===== config.mk =====
export PLATFORM = asap7
export DESIGN_NAME = flag_unit
export DESIGN_NICKNAME = d
export VERILOG_FILES = /design/src/rtl/flag_unit_pkg.sv /design/src/rtl/flag_calc.sv /design/src/rtl/flag_unit.sv
export SDC_FILE = /design/constraint.sdc
export NUM_CORES = 1
export LEC_CHECK = 0
export ABC_AREA = 1
export BUFFER_PORTS_ARGS = -buffer_cell BUFx4_ASAP7_75t_R
export CORE_ASPECT_RATIO = 0.7
export CORE_MARGIN = 0.75
export CORE_UTILIZATION = 45
export CORNER = BC
export CTS_CLUSTER_DIAMETER = 15
export DETAILED_ROUTE_END_ITERATION = 7
export MAX_ROUTING_LAYER = M5
export PLACE_DENSITY = 0.95
export SETUP_SLACK_MARGIN = 50.0
export SLEW_MARGIN = 20
export SYNTH_ARGS = -nofsm -noshare
export SYNTH_HDL_FRONTEND = slang
export SYNTH_HIERARCHICAL = 1
export SYNTH_MINIMUM_KEEP_SIZE = 0
export SYNTH_SLANG_ARGS = --single-unit

===== constraint.sdc =====
# times in ps, capacitances in fF
create_clock -name i_clk -period 180 [get_ports i_clk]
set_clock_uncertainty 5 [all_clocks]
set_input_delay 9 -clock i_clk [delete_from_list [all_inputs] [get_ports i_clk]]
set_output_delay 9 -clock i_clk [all_outputs]
set_load 5 [all_outputs]

===== src/rtl/flag_unit_pkg.sv =====
// flag_unit_pkg: flag-class encodings and flag bit positions shared by
// the flag producer (flag_unit) and the flag tester on the PC-mux side.
package flag_unit_pkg;

    // OP_FL flag-class encodings; unlisted codes behave as FL_NONE.
    typedef enum logic [2:0] {
        FL_ADD   = 3'b000,
        FL_SUB   = 3'b001,
        FL_LOGIC = 3'b010,
        FL_SHIFT = 3'b011,
        FL_LOAD  = 3'b100,
        FL_NONE  = 3'b111
    } fl_op_e;

    // Bit positions inside the packed {O,S,C,Z} flag vector.
    localparam int FLAG_O = 3;
    localparam int FLAG_S = 2;
    localparam int FLAG_C = 1;
    localparam int FLAG_Z = 0;

    typedef logic [3:0] flags_t;

endpackage


===== src/rtl/flag_calc.sv =====
// flag_calc: combinational next-flag generator. Inputs: operands A/B,
// result R, adder carry, shifter bit-out, flag class. Outputs: next
// {O,S,C,Z} and whether the class writes the flags at all.
module flag_calc
    import flag_unit_pkg::*;
#(
    parameter int WIDTH = 16
) (
    input  logic [WIDTH-1:0] i_a,
    input  logic [WIDTH-1:0] i_b,
    input  logic [WIDTH-1:0] i_r,
    input  logic             i_c_alu,
    input  logic             i_shift_out,
    input  logic [2:0]       i_op_fl,
    output flags_t           o_flags,
    output logic             o_upd
);

    localparam int MSB = WIDTH - 1;

    logic w_a_msb;
    logic w_b_msb;
    logic w_r_msb;
    logic w_zero;
    logic w_unused;

    assign w_a_msb = i_a[MSB];
    assign w_b_msb = i_b[MSB];
    assign w_r_msb = i_r[MSB];
    assign w_zero  = (i_r == '0);

    // Only the sign bits of the operands matter for overflow.
    assign w_unused = ^{i_a[MSB-1:0], i_b[MSB-1:0]};

    always_comb begin
        o_flags = '0;
        o_upd   = 1'b1;
        o_flags[FLAG_S] = w_r_msb;
        o_flags[FLAG_Z] = w_zero;
        case (i_op_fl)
            FL_ADD: begin
                o_flags[FLAG_C] = i_c_alu;
                o_flags[FLAG_O] = (w_a_msb == w_b_msb)
                                && (w_r_msb != w_a_msb);
            end
            FL_SUB: begin
                // Carry is active-high "no borrow" straight from the adder.
                o_flags[FLAG_C] = i_c_alu;
                o_flags[FLAG_O] = (w_a_msb != w_b_msb)
                                && (w_r_msb != w_a_msb);
            end
            FL_LOGIC: begin
                o_flags[FLAG_C] = 1'b0;
            end
            FL_SHIFT: begin
                o_flags[FLAG_C] = i_shift_out;
            end
            FL_LOAD: begin
                o_flags = i_r[3:0];
            end
            default: begin
                o_flags = '0;
                o_upd   = 1'b0;
            end
        endcase
    end

endmodule


===== src/rtl/flag_unit.sv =====
// flag_unit: architectural O/S/C/Z flag registers, one-deep shadow for
// save/restore, and sticky overflow. Inputs: ALU operands/result/carry,
// shifter bit-out, flag class, valid, stall, save, restore, clear-SO.
// Outputs: registered O, S, C, Z and SO, all straight from flops.
module flag_unit
    import flag_unit_pkg::*;
#(
    parameter int WIDTH = 16
) (
    input  logic             i_clk,
    input  logic             i_reset_n,
    input  logic [WIDTH-1:0] i_a,
    input  logic [WIDTH-1:0] i_b,
    input  logic [WIDTH-1:0] i_r,
    input  logic             i_c_alu,
    input  logic             i_shift_out,
    input  logic [2:0]       i_op_fl,
    input  logic             i_valid,
    input  logic             i_stall,
    input  logic             i_save,
    input  logic             i_restore,
    input  logic             i_clr_so,
    output logic             o_o,
    output logic             o_s,
    output logic             o_c,
    output logic             o_z,
    output logic             o_so
);

    flags_t r_flags;
    flags_t r_shadow;
    logic   r_so;

    flags_t w_next;
    logic   w_calc_upd;
    logic   w_upd;
    logic   w_set_so;

    flag_calc #(
        .WIDTH       (WIDTH)
    ) u_calc (
        .i_a         (i_a),
        .i_b         (i_b),
        .i_r         (i_r),
        .i_c_alu     (i_c_alu),
        .i_shift_out (i_shift_out),
        .i_op_fl     (i_op_fl),
        .o_flags     (w_next),
        .o_upd       (w_calc_upd)
    );

    assign w_upd = i_valid && w_calc_upd;

    // SO tracks the O value actually written, so restore wins over update.
    assign w_set_so = i_restore ? r_shadow[FLAG_O]
                                : (w_upd && w_next[FLAG_O]);

    always_ff @(posedge i_clk or negedge i_reset_n) begin
        if (!i_reset_n) begin
            r_flags  <= '0;
            r_shadow <= '0;
            r_so     <= 1'b0;
        end else if (!i_stall) begin
            if (i_restore) begin
                r_flags <= r_shadow;
            end else if (w_upd) begin
                r_flags <= w_next;
            end
            // Captures the pre-update flags; with restore this is a swap.
            if (i_save) begin
                r_shadow <= r_flags;
            end
            if (w_set_so) begin
                r_so <= 1'b1;
            end else if (i_clr_so) begin
                r_so <= 1'b0;
            end
        end
    end

    assign o_o  = r_flags[FLAG_O];
    assign o_s  = r_flags[FLAG_S];
    assign o_c  = r_flags[FLAG_C];
    assign o_z  = r_flags[FLAG_Z];
    assign o_so = r_so;

endmodule


# Word-level counts from Yosys, hierarchy flattened
# Index checks and enable logic that the tools add are counted.
# word_totals
register_bits,9
input_bits,60
out_inout_bits,5
# classes
eq_ne,7
mux,10
bitwise_logic,1
n_reduce_logical,14
# ops
operator,count
$logic_not 16->1,1
$mux 4,2
$eq 3x2->1 const B,2
$pmux 1 s3,2
$reduce_and 2->1,3
$reduce_or 5->1,1
$logic_and 1x1->1,4
$mux 1,4
$pmux 1 s2,2
$reduce_bool 2->1,2
$reduce_or 4->1,1
$eq 3x1->1 const B,1
$eq 3x3->1 const B,1
$logic_not 3->1,1
$ne 1x1->1,2
$reduce_or 2->1,1
$eq 1x1->1,1
$not 1->1,1

# Depth between registers and ports, before layout
# Gate-level depths: netlist of run 1.
# depth
word_depth,8
ltp_mapped,7
depth_no_buf,7

# Modules after synthesis
# The synthesis of run 1 kept the hierarchy.
# by_module_without_submodules
module,n_inst,cells_each,area_each_um2
flag_unit,1,50,7.509
flag_calc,1,32,3.514

# Worst setup path before layout of run 1
# OpenSTA, ideal clock, no wires.
# synth_timing
kind,input-to-reg
from,input port i_a[15]
to,register r_so (netlist: o_so)
arrival_ps,86.1
t_required_ps,159.8
path_slack_ps,73.6
cell_stages,6
path_buffers,0
path_cell_list,XOR2x1 XOR2x2 OAI21x1 AND2x4 NOR2x2 OAI21x1
# synth_between
elab_chain_cells,7
word_cells_on_any_way,11
cone_classes,eq/ne (3); mux (3); reduce/logical (5)
# synth_rtl
element,line_no,source
"start, declared",flag_unit.sv:12,"input logic [WIDTH-1:0] i_a,"
$ne 1x1->1 (tied with other cells),flag_calc.sv:49,o_flags[FLAG_O] = (w_a_msb != w_b_msb)
"$logic_and 1x1->1, on equally long branches","flag_calc.sv:50, flag_calc.sv:44",
$pmux 1 s3 *,flag_calc.sv:40,case (i_op_fl)
net w_next[3],flag_unit.sv:34,flags_t w_next;
$logic_and 1x1->1 *,flag_unit.sv:56,: (w_upd && w_next[FLAG_O]);
$mux 1 *,flag_unit.sv:55,assign w_set_so = i_restore ? r_shadow[FLAG_O]
$reduce_bool 2->1 (no source line),--,
$reduce_and 2->1 (no source line),--,
"end signal, assigned",flag_unit.sv:62,r_so <= 1'b0;
"end signal, assigned",flag_unit.sv:74,r_so <= 1'b1;
"end signal, assigned",flag_unit.sv:76,r_so <= 1'b0;
"end, declared",flag_unit.sv:32,logic r_so;
# Mark *: on every way through the listed nets, which the timed path passes. The rest lies on a longest branch.
# A chain may end at the register's enable or synchronous reset.

# Worst setup path after layout of run 1
# layout_timing
from,register r_flags[0]
to,output port o_z
# layout_rtl
element,line_no,source
"start, declared",flag_unit.sv:30,flags_t r_flags;
"start signal, assigned",flag_unit.sv:65,r_flags <= r_shadow;
"start signal, assigned",flag_unit.sv:67,r_flags <= w_next;
"end, declared",flag_unit.sv:26,"output logic o_z,"
# No word-level cell between the ends.

==> results of run 1 <==
==> metrics by stage <==
| step | total power, mW | setup slack, ps | instances | area, um^2 |
|---|---|---|---|---|
| after floorplan | 0.1716 | 73.62 | 90 | 11.37 |
| after global placement | 0.2147 | 51.18 | 152 | 15.43 |
| after detailed placement | 0.2165 | 50.34 | 152 | 15.43 |
| after CTS | 0.2737 | 57.16 | 159 | 15.94 |
| after global routing | 0.2826 | 50.81 | 159 | 15.94 |
| final | 0.2729 | 57.49 | 159 | 15.94 |
==> layer usage <==
| layer | routed length [um] | GRT usage, % |
|---|---|---|
| M2 | 71 | 13.56 |
| M3 | 106 | 14.88 |
| M4 | 20 | 3.779 |
| M5 | 16 | 2.450 |
| M6 | 0 | - |
| M7 | 0 | - |
==> where the power goes <==
part,leakage (nW),internal [mW],switching [mW]
clock network,0.174,0.0294,0.0270
logic,7.47,0.0621,0.0645
registers,1.05,0.0815,0.00834
==> sequential cells by signal, indices dropped and copies added, names as in the netlist <==
name / cells
r_flags: 4
r_shadow: 4
o_so: 1
==> worst register-to-register path: stages (launching register included) <==
cell and delay, ps:
DFFASRHQNx1 47, NOR2x1 15, NOR2x2 13, OAI21x1 11
==> worst min path at each step <==
stage                         start                 endpoint  slack [ps]
final                       i_stall   r_flags[3]$_DFFE_PN0P_         0.6
after global routing        i_stall   r_flags[3]$_DFFE_PN0P_         0.2
after global placement    i_reset_n  r_shadow[3]$_DFFE_PN0P_          11
after detailed placement  i_reset_n   r_flags[3]$_DFFE_PN0P_          11
after floorplan           i_reset_n         o_so$_DFFE_PN0P_         -13
after CTS                   i_stall   r_flags[3]$_DFFE_PN0P_         0.4
==> area by class of cell <==
class | count | area, um^2 | area share, %
tap | 30 | 0.8748 | 5.489
sequential | 9 | 3.412 | 21.41
multi-input combinational | 60 | 6.663 | 41.81
clock buffer | 4 | 0.2916 | 1.830
tie | 9 | 0.3937 | 2.470
inverter | 10 | 0.6124 | 3.843
timing repair buffer | 37 | 3.689 | 23.15
==> cell usage in the layout (no fill, tap or decap), drive strengths merged <==
master,instances
NOR3,1
AO22,1
AND2,3
OAI21,15
BUF,41
NAND2,14
DFFASRHQN,9
XOR2,3
AND3,3
NOR2,9
TIEHI,9
AOI21,2
OA21,4
NAND3,2
OR2,1
AO21,2
INV,10
==> synth_stat cells, types with 2 or more instances <==
master,number,share of area [%]
OAI21x1,15,16
NAND2x1,12,9.5
DFFASRHQNx1,9,31
NOR2x1,8,6.3
INVx1,5,2.0
OA21x2,4,3.7
AND2x2,2,1.6
AND3x1,2,1.6
AO21x1,2,1.6
AOI21x1,2,2.1
BUFx6f,2,2.6
INVx2,2,1.1
NAND2x2,2,2.6
NAND3x1,2,2.9
XOR2x2,2,2.9
==> timing repair <==
action | in CTS | in global routing
gates resized for setup | 0 | 0
hold endpoints to repair | 10 | 0
hold buffers | 3 | 0
==> cell families after synthesis <==
family	synth area share (%)
AOI/OAI and AO/OA	24.60
xor gates and xnor gates	4.497
buffers and inverters	8.201
DFF	30.95
other	0.3968
and+or+nand+nor	31.35
==> flow_metrics.py, run 1 <==
metrics = {
    "timing": {
        "setup_violations": 0,
        "finalSetupTns_ps": 0,
        "tightestPinTransition_ps": 44.70,
        "hold_violations": 0,
        "rsz0062_at_grt": "no",
        "timing.fmax_ghz": 8.163,
        "max_slew_margin_pct": 86.03,
        "timing.hold.ws_ps": 0.5875,
        "finalCriticalPeriod_ps": 122.5,
        "slew_viol_final": 0,
        "fin_crit_sh_pct": 68.06,
    },
    "critical_path": {
        "critical-path-top-delay-family": "flip-flops",
        "end_kind": "output port",
        "cp_slowest_cell": "DFFASRHQNx1",
        "arrival_ps": 109,
        "reg2reg_to": "r_flags[3]$_DFFE_PN0P_",
        "path_depth": 2,
        "r2r-start": "r_shadow[3]$_DFFE_PN0P_",
        "path_class": "reg -> out",
        "worstPathMaxFanout": 3,
        "crit_chain": "INVx1 > BUFx4",
        "max_stage_delay_ps": 40,
        "reg2reg_slack_ps": 77,
        "startpoint": "r_flags[0]$_DFFE_PN0P_",
        "crit_required_ps": 166,
        "r2r_cells": 3,
        "worst-path-buf-inv": 2,
        "crit_end": "o_z",
        "critPathLaunchType": "register",
    },
    "placement": {
        "gp_congestion": 0.5049,
        "io_buffers": 34,
        "hpwl_um": 187.8,
    },
    "power_and_ir_drop": {
        "cellPowerDensity_nw_per_um2": 17130,
        "power_leakage_nw": 8.697,
        "peakVddDrop_v": 0.008640,
    },
    "die": {
        "design.core.area_um2": 23.84,
        "io_pins": 65,
        "fp.dieW_um": 7.415,
        "core.rowCount": 15,
        "die_h_um": 5.641,
        "dieArea_um2": 41.83,
        "initial_utilization_pct": 46.24,
    },
    "synth": {
        "yosys_warnings": 33,
        "synthCells": 82,
        "yosysSeqAreaShare_pct": 30.95,
        "synthFlopType": "DFFASRHQNx1",
        "syn_avg_cell_area_um2": 0.1344,
        "syn_area_um2": 11.02,
        "ys_seq_elements": 9,
        "synth_cell_types": 26,
        "async_reset_ff_share_pct": 100.0,
    },
    "global_routing": {
        "track_usage_pct": 9.260,
        "grt_pass1_vias": 894,
        "grt_max_degree": 10,
        "grt_pass1_wl_um": 364,
        "grt-ovfl-total": 0,
    },
    "clock_network": {
        "clock_path_buffers": 2,
        "clock_latency_ps": 29,
        "cts_tree": "built",
        "clk_pin_slew_ps": 13,
        "clock-sinks": 9,
        "postCtsSetupBuffers": 0,
        "cts_root_buffer": "BUFx2",
        "cts_htree_levels": 1,
        "numCtsBuffers": 3,
    },
    "route": {
        "drt_iter0_drc": 17,
        "ant_nets": 0,
        "vias": 873,
        "drc": 0,
        "wirelength_um": 214,
        "dr.pass1.iters": 2,
        "wl_per_cell_um": 1.346,
        "vias_per_cell": 5.491,
    },
    "job": {
        "max_cap_violations": 0,
    },
    "layout": {
        "fillers": 136,
        "area_growth_pct": 44.58,
        "drive_gt1_share_pct": 47.29,
        "final_core_util_pct": 66.85,
        "fin_nets": 190,
        "diodes": 0,
    },
    "run_status": {
        "status": "finished clean",
    },
    "worst_hold_path": {
        "hp-class": "in -> reg",
        "hold_depth": 3,
    },
}
Power figures use the tool's default switching activity.
==> run 2: changes to the inputs <==
Settings changed: ABC_AREA 1 to 0, CORE_UTILIZATION 45 to 38, PLACE_DENSITY 0.95 to 0.9.
Clock period 180 ps to 125 ps, I/O delays scaled along.
==> run 2 against run 1 <==
  * Via count down 4.6%
  * Global-route usage down 0.67 points
  * Synthesized area down 19%
  * Worst hold slack improved by 1.2 ps
  * Sequential cell count unchanged
  * Setup slack got worse by 56 ps
  * Cell area decreased by 5.1%
  * Core utilization grew 2.4 points
  * Sequential power up 53%
  * Cell count fell by 3.1%
  * Critical path depth is 5 higher
  * Total power grew 51%
  * Largest power group unchanged
==> flow_metrics.py, run 2 <==
metrics = {
    "run_status": {
        "status": "finished clean",
    },
    "critical_path": {
        "startpoint": "i_r[15]",
        "path_class": "in -> reg",
        "critPathLaunchType": "input pin",
        "crit_required_ps": 135,
        "end_kind": "register",
        "crit_end": "r_flags[0]$_DFFE_PN0P_",
        "crit_chain": "BUFx4f > OR4x1 > OR3x1 > OR5x1 > NAND2x1 > OA21x2 > OA21x2",
        "crit_top_cell": "OA21x2",
        "r2r-start": "r_shadow[3]$_DFFE_PN0P_",
        "max_stage_delay_ps": 33,
        "cp_slowest_cell": "OR5x1",
        "worstPathMaxFanout": 2,
        "reg2reg_slack_ps": 11,
        "r2r_cells": 4,
        "arrival_ps": 133,
        "reg2reg_to": "o_so$_DFFE_PN0P_",
    },
    "die": {
        "design.core.area_um2": 21.84,
        "core.rowCount": 14,
        "initial_utilization_pct": 41.12,
        "die_h_um": 5.567,
        "dieArea_um2": 40.69,
        "fp.dieW_um": 7.310,
        "io_pins": 65,
    },
    "route": {
        "drt_iter0_drc": 8,
        "vias": 833,
        "vias_per_cell": 5.409,
        "ant_nets": 0,
        "dr.pass1.iters": 2,
        "wirelength_um": 198,
        "drc": 0,
        "wl_per_cell_um": 1.286,
    },
    "layout": {
        "layout_common_cells": "BUFx4 (19), NAND2x1 (11), OA21x2 (11)",
        "drive_gt1_share_pct": 55.56,
        "diodes": 0,
        "layout_commonest_cell": "BUFx4",
        "fin_nets": 187,
        "area_growth_pct": 68.35,
        "finish.instance_area_um2": 15.12,
        "final_core_util_pct": 69.23,
    },
    "timing": {
        "finalSetupTns_ps": 0,
        "finalCriticalPeriod_ps": 123.1,
        "fin_crit_sh_pct": 98.45,
        "tightestPinTransition_ps": 46.58,
        "max_slew_margin_pct": 85.44,
        "rsz0062_at_grt": "yes",
        "slew_viol_final": 0,
        "timing.fmax_ghz": 8.126,
        "hold_violations": 0,
        "setup_violations": 0,
    },
    "placement": {
        "place_area_um2": 13.81,
        "io_buffers": 34,
        "hpwl_um": 167.6,
        "gp_congestion": 0.5620,
    },
    "synth": {
        "synth_comb_area_leader": "compound AO/OA/AOI/OAI gates",
        "synthFlopType": "DFFASRHQNx1",
        "ys_seq_elements": 9,
        "synth-adder-area-share_pct": 0,
        "syn_avg_cell_area_um2": 0.1265,
        "synthCells": 71,
        "synth_area_leaders": "DFFASRHQNx1 (38%), OA21x2 (13%), NAND2x1 (11%)",
        "syn_area_um2": 8.981,
        "synth_cell_types": 20,
        "synthTopCellsByCount": "INVx1 (11), NAND2x1 (11), OA21x2 (11)",
        "yosys.area.top_type": "DFFASRHQNx1",
        "async_reset_ff_share_pct": 100.0,
        "yosysSeqAreaShare_pct": 37.99,
        "synth_compound_area_share_pct": 26.46,
        "synthSimpleGateAreaFrac_pct": 25.65,
        "yosys_warnings": 33,
        "synth-xor-area-share_pct": 1.786,
        "synth_top_area_share_pct": 37.99,
    },
    "power_and_ir_drop": {
        "power_leakage_nw": 8.691,
        "peakVddDrop_v": 0.01029,
        "cellPowerDensity_nw_per_um2": 27230,
    },
    "clock_network": {
        "clk_pin_slew_ps": 13,
        "clock_latency_ps": 28,
        "clock_path_buffers": 2,
        "numCtsBuffers": 3,
        "cts_tree": "built",
        "clock-sinks": 9,
        "cts_htree_levels": 1,
        "cts_root_buffer": "BUFx2",
    },
    "global_routing": {
        "grt_pass1_vias": 857,
        "grt_max_degree": 10,
        "grt-ovfl-total": 0,
        "track_usage_pct": 8.586,
        "grt_pass1_wl_um": 329,
    },
    "worst_hold_path": {
        "hold_depth": 3,
        "hp-class": "in -> reg",
    },
    "job": {
        "max_cap_violations": 0,
    },
}
==> run 2: changes by cell type after synthesis, moves of 2 or more <==
cell     before  now
OR4x1         0    2
AO21x1        2    9
OR5x1         0    2
NOR2x1        8    0
AO32x1        0    2
OR3x1         0    2
AND2x2        2    0
OAI21x1      15    0
OA21x2        4   11
AOI21x1       2    0
INVx1         5   11
==> run 2: per-layer routing <==
layer | up-vias | share of wire, % | wire length (um) | GRT usage [%]
M1 | 345 | - | - | -
M2 | 415 | 40 | 80 | 14.69
M3 | 62 | 41 | 82 | 11.63
M4 | 11 | 13 | 26 | 3.112
M5 | 0 | 4.0 | 8 | 3.066
M6 | 0 | 0 | 0 | -
M7 | - | 0 | 0 | -
==> run 2: worst min path at each step <==
stage	to	from
after detailed placement	r_shadow[2]$_DFFE_PN0P_	i_reset_n
after CTS	r_shadow[3]$_DFFE_PN0P_	i_save
after global routing	r_shadow[3]$_DFFE_PN0P_	i_save
final	r_shadow[3]$_DFFE_PN0P_	i_save
after global placement	r_shadow[0]$_DFFE_PN0P_	i_reset_n
after floorplan	o_so$_DFFE_PN0P_	i_reset_n
==> run 2: cell type report <==
type | count | area, um^2
fillers | 121 | 6.721
multi-input cells | 48 | 4.841
repair buffers | 44 | 4.739
flip-flops and latches | 9 | 3.412
well taps | 28 | 0.8165
inverters | 12 | 0.6269
tie cells | 9 | 0.3937
clock buffers | 4 | 0.2916
==> run 2: stage by stage <==
stage	power (mW)	instances	hold slack [ps]	worst slack, ps
5_1_grt	0.4249	154	1.477	-0.5350
6_report	0.4118	154	1.740	1.943
2_1_floorplan	0.2424	79	-15.65	-15.60
3_5_place_dp	0.3083	143	8.184	-34.19
4_1_cts	0.4038	152	1.773	-4.513
3_3_place_gp	0.3059	143	7.662	-33.67
==> run 2: repair_timing <==
| action | 4_1_cts | 5_1_grt |
|---|---|---|
| endpoints found under the setup margin | 14 | 14 |
| setup buffers | 1 | 2 |
| hold buffers | 4 | 0 |
| pin swaps | 14 | 9 |
| hold endpoints to repair | 10 | 0 |
| resized for setup | 20 | 4 |
==> run 2: cells by family after synthesis <==
| kind of cell | Yosys count |
|---|---|
| AOI/OAI and AO/OA | 24 |
| xor gates and xnor gates | 1 |
| DFF | 9 |
| and+or+nand+nor | 23 |
| buffers and inverters | 13 |
| other | 1 |
==> run 2: worst max-delay path: cells and delay by family <==
family	cells	cell delay, ps
and+or+nand+nor	4	86
buffers and inverters	1	10
AOI/OAI and AO/OA	2	30
==> run 2: where the power goes <==
part           internal (mW)  total [mW]  switching [mW]
Clock                 0.0423      0.0795          0.0372
Combinational          0.116       0.195          0.0794
Sequential             0.124       0.137          0.0129
==> run 3: changes to the inputs <==
Settings changed: ABC_AREA 0 to 1, CORE_UTILIZATION 38 to 42, PLACE_DENSITY 0.9 to 0.91.
==> run 3 against run 2 <==
  * Via count is 12% higher
  * Maximum frequency rose by 12%
  * Core utilization increased by 0.096 points
  * Sequential power shrank 4%
  * Non-clock buffer count up 3
  * Wire length grew 20%
  * Global-route usage is 1.7 points higher
  * Die area up 8.4%
  * Critical path depth fell by 5
  * Sequential share of layout area is 2.7 points lower
  * Count of clock-buffer cells in the layout unchanged
  * Sequential cell count did not move
==> flow_metrics.py, run 3 (synthesized netlist as in run 1, its figures left out) <==
metrics = {
    "run_status": {
        "status": "finished clean",
    },
    "power_and_ir_drop": {
        "cellPowerDensity_nw_per_um2": 25130,
        "finalPower_mw": 0.4305,
        "power_leakage_nw": 9.707,
        "peakVddDrop_v": 0.003788,
    },
    "layout": {
        "fin_nets": 200,
        "diodes": 0,
        "drive_gt1_share_pct": 53.96,
        "finish.instance_area_um2": 17.13,
        "area_growth_pct": 55.43,
        "layout_commonest_cell": "BUFx4",
        "fin_cells": 169,
        "layout_common_cells": "BUFx4 (29), OAI21x1 (15), NAND2x1 (12), BUFx2 (12)",
    },
    "worst_hold_path": {
        "hold_depth": 4,
        "hp-class": "in -> reg",
    },
    "clock_network": {
        "clock_path_buffers": 2,
        "cts_root_buffer": "BUFx2",
        "clk_pin_slew_ps": 13,
        "cts_htree_levels": 1,
        "numCtsBuffers": 3,
        "clock_latency_ps": 29,
        "cts_tree": "built",
        "clock-sinks": 9,
    },
    "global_routing": {
        "track_usage_pct": 10.27,
        "grt_pass1_wl_um": 434,
        "grt_pass1_vias": 1042,
        "grt-ovfl-total": 0,
        "grt_max_degree": 10,
    },
    "die": {
        "io_pins": 65,
        "dieArea_um2": 44.11,
        "fp.dieW_um": 7.623,
        "die_h_um": 5.786,
        "core.rowCount": 15,
        "design.core.area_um2": 24.71,
        "initial_utilization_pct": 44.60,
    },
    "placement": {
        "io_buffers": 34,
        "place_area_um2": 15.57,
        "dp_cells": 153,
        "hpwl_um": 192.5,
        "gp_congestion": 0.4959,
    },
    "timing": {
        "rsz0062_at_grt": "yes",
        "fin_crit_sh_pct": 87.66,
        "tightestPinTransition_ps": 42.00,
        "setup_violations": 0,
        "slew_viol_final": 0,
        "hold_violations": 0,
        "timing.fmax_ghz": 9.126,
        "max_slew_margin_pct": 86.87,
        "finalCriticalPeriod_ps": 109.6,
    },
    "route": {
        "wl_per_cell_um": 1.408,
        "vias": 929,
        "dr.pass1.iters": 3,
        "drc": 0,
        "drt_iter0_drc": 7,
        "ant_nets": 0,
        "vias_per_cell": 5.497,
        "wirelength_um": 238,
    },
    "critical_path": {
        "crit_required_ps": 114,
        "reg2reg_slack_ps": 21,
        "critPathLaunchType": "register",
        "cp_slowest_cell": "DFFASRHQNx1",
        "path_class": "reg -> out",
        "crit_chain": "INVx1 > BUFx6f",
        "arrival_ps": 98,
        "end_kind": "output port",
        "r2r_cells": 3,
        "max_stage_delay_ps": 43,
        "worstPathMaxFanout": 2,
    },
    "job": {
        "max_cap_violations": 0,
    },
}
## run 3: cell types whose count changed in the layout (fill, tap and decap cells not counted), sizes merged, moves of 3 or more
cell,change
AO21,-8
OAI21,+15
NOR2,+9
BUF,+3
OA21,-7
## run 3: path summary, 6_finish.rpt
kind,from,end
min in group asynchronous,i_reset_n,r_shadow[2]$_DFFE_PN0P_
worst min-delay path,i_restore,r_flags[0]$_DFFE_PN0P_
max in group asynchronous,i_reset_n,r_shadow[0]$_DFFE_PN0P_
worst min register to register,o_so$_DFFE_PN0P_,o_so$_DFFE_PN0P_
worst max register to register,r_shadow[3]$_DFFE_PN0P_,o_so$_DFFE_PN0P_
worst max-delay path,o_so$_DFFE_PN0P_,o_so
## run 3: worst max-delay path, delay by kind of cell (launching register included)
kind                   cells  cell delay, ps
DFF                        1              43
buffers and inverters      2              26
## run 3: layout make-up
| type | count | area, um^2 |
|---|---|---|
| clock buffers | 4 | 0.2916 |
| fillers | 114 | 7.582 |
| inverters | 10 | 0.6707 |
| multi-input cells | 60 | 6.663 |
| flip-flops and latches | 9 | 3.412 |
| well taps | 30 | 0.8748 |
| tie cells | 9 | 0.3937 |
| repair buffers | 47 | 4.826 |
## run 3: where the power goes
group | internal [mW] | leakage (nW) | switching, mW | total (mW)
clock network | 0.0423 | 0.174 | 0.0400 | 0.0823
registers | 0.117 | 1.05 | 0.0141 | 0.131
logic | 0.115 | 8.48 | 0.102 | 0.217
total | 0.275 | 9.71 | 0.156 | 0.430
## run 3: per-stage QoR
stage / utilization (%) / setup TNS, ps / worst slack (ps) / hold WS [ps]
floorplan: - / 0 / 21.88 / -15.65
global placement: 63.01 / -0.7386 / -0.6034 / 7.853
detailed placement: 63.01 / -4.090 / -2.434 / 8.740
CTS: 68.97 / 0 / 15.21 / 0.2751
global route: 69.32 / 0 / 11.74 / 0.6764
finish: 69.32 / 0 / 15.43 / 0.7049
## run 3: what timing repair did
item / in CTS / in global routing
hold buffers: 8 / 0
cloned: 0 / 0
resized for setup: 10 / 2
endpoints found under the setup margin: 14 / 14
setup buffers: 4 / 0
pin swaps: 2 / 1
hold endpoints to repair: 14 / 0
## run 3: metal layers
metal	wire [um]	vias to the layer above	track usage, %
M1	-	367	-
M2	81	466	15.31
M3	121	68	16.24
M4	19	28	3.409
M5	16	0	3.532
M6	0	0	-
M7	0	-	-
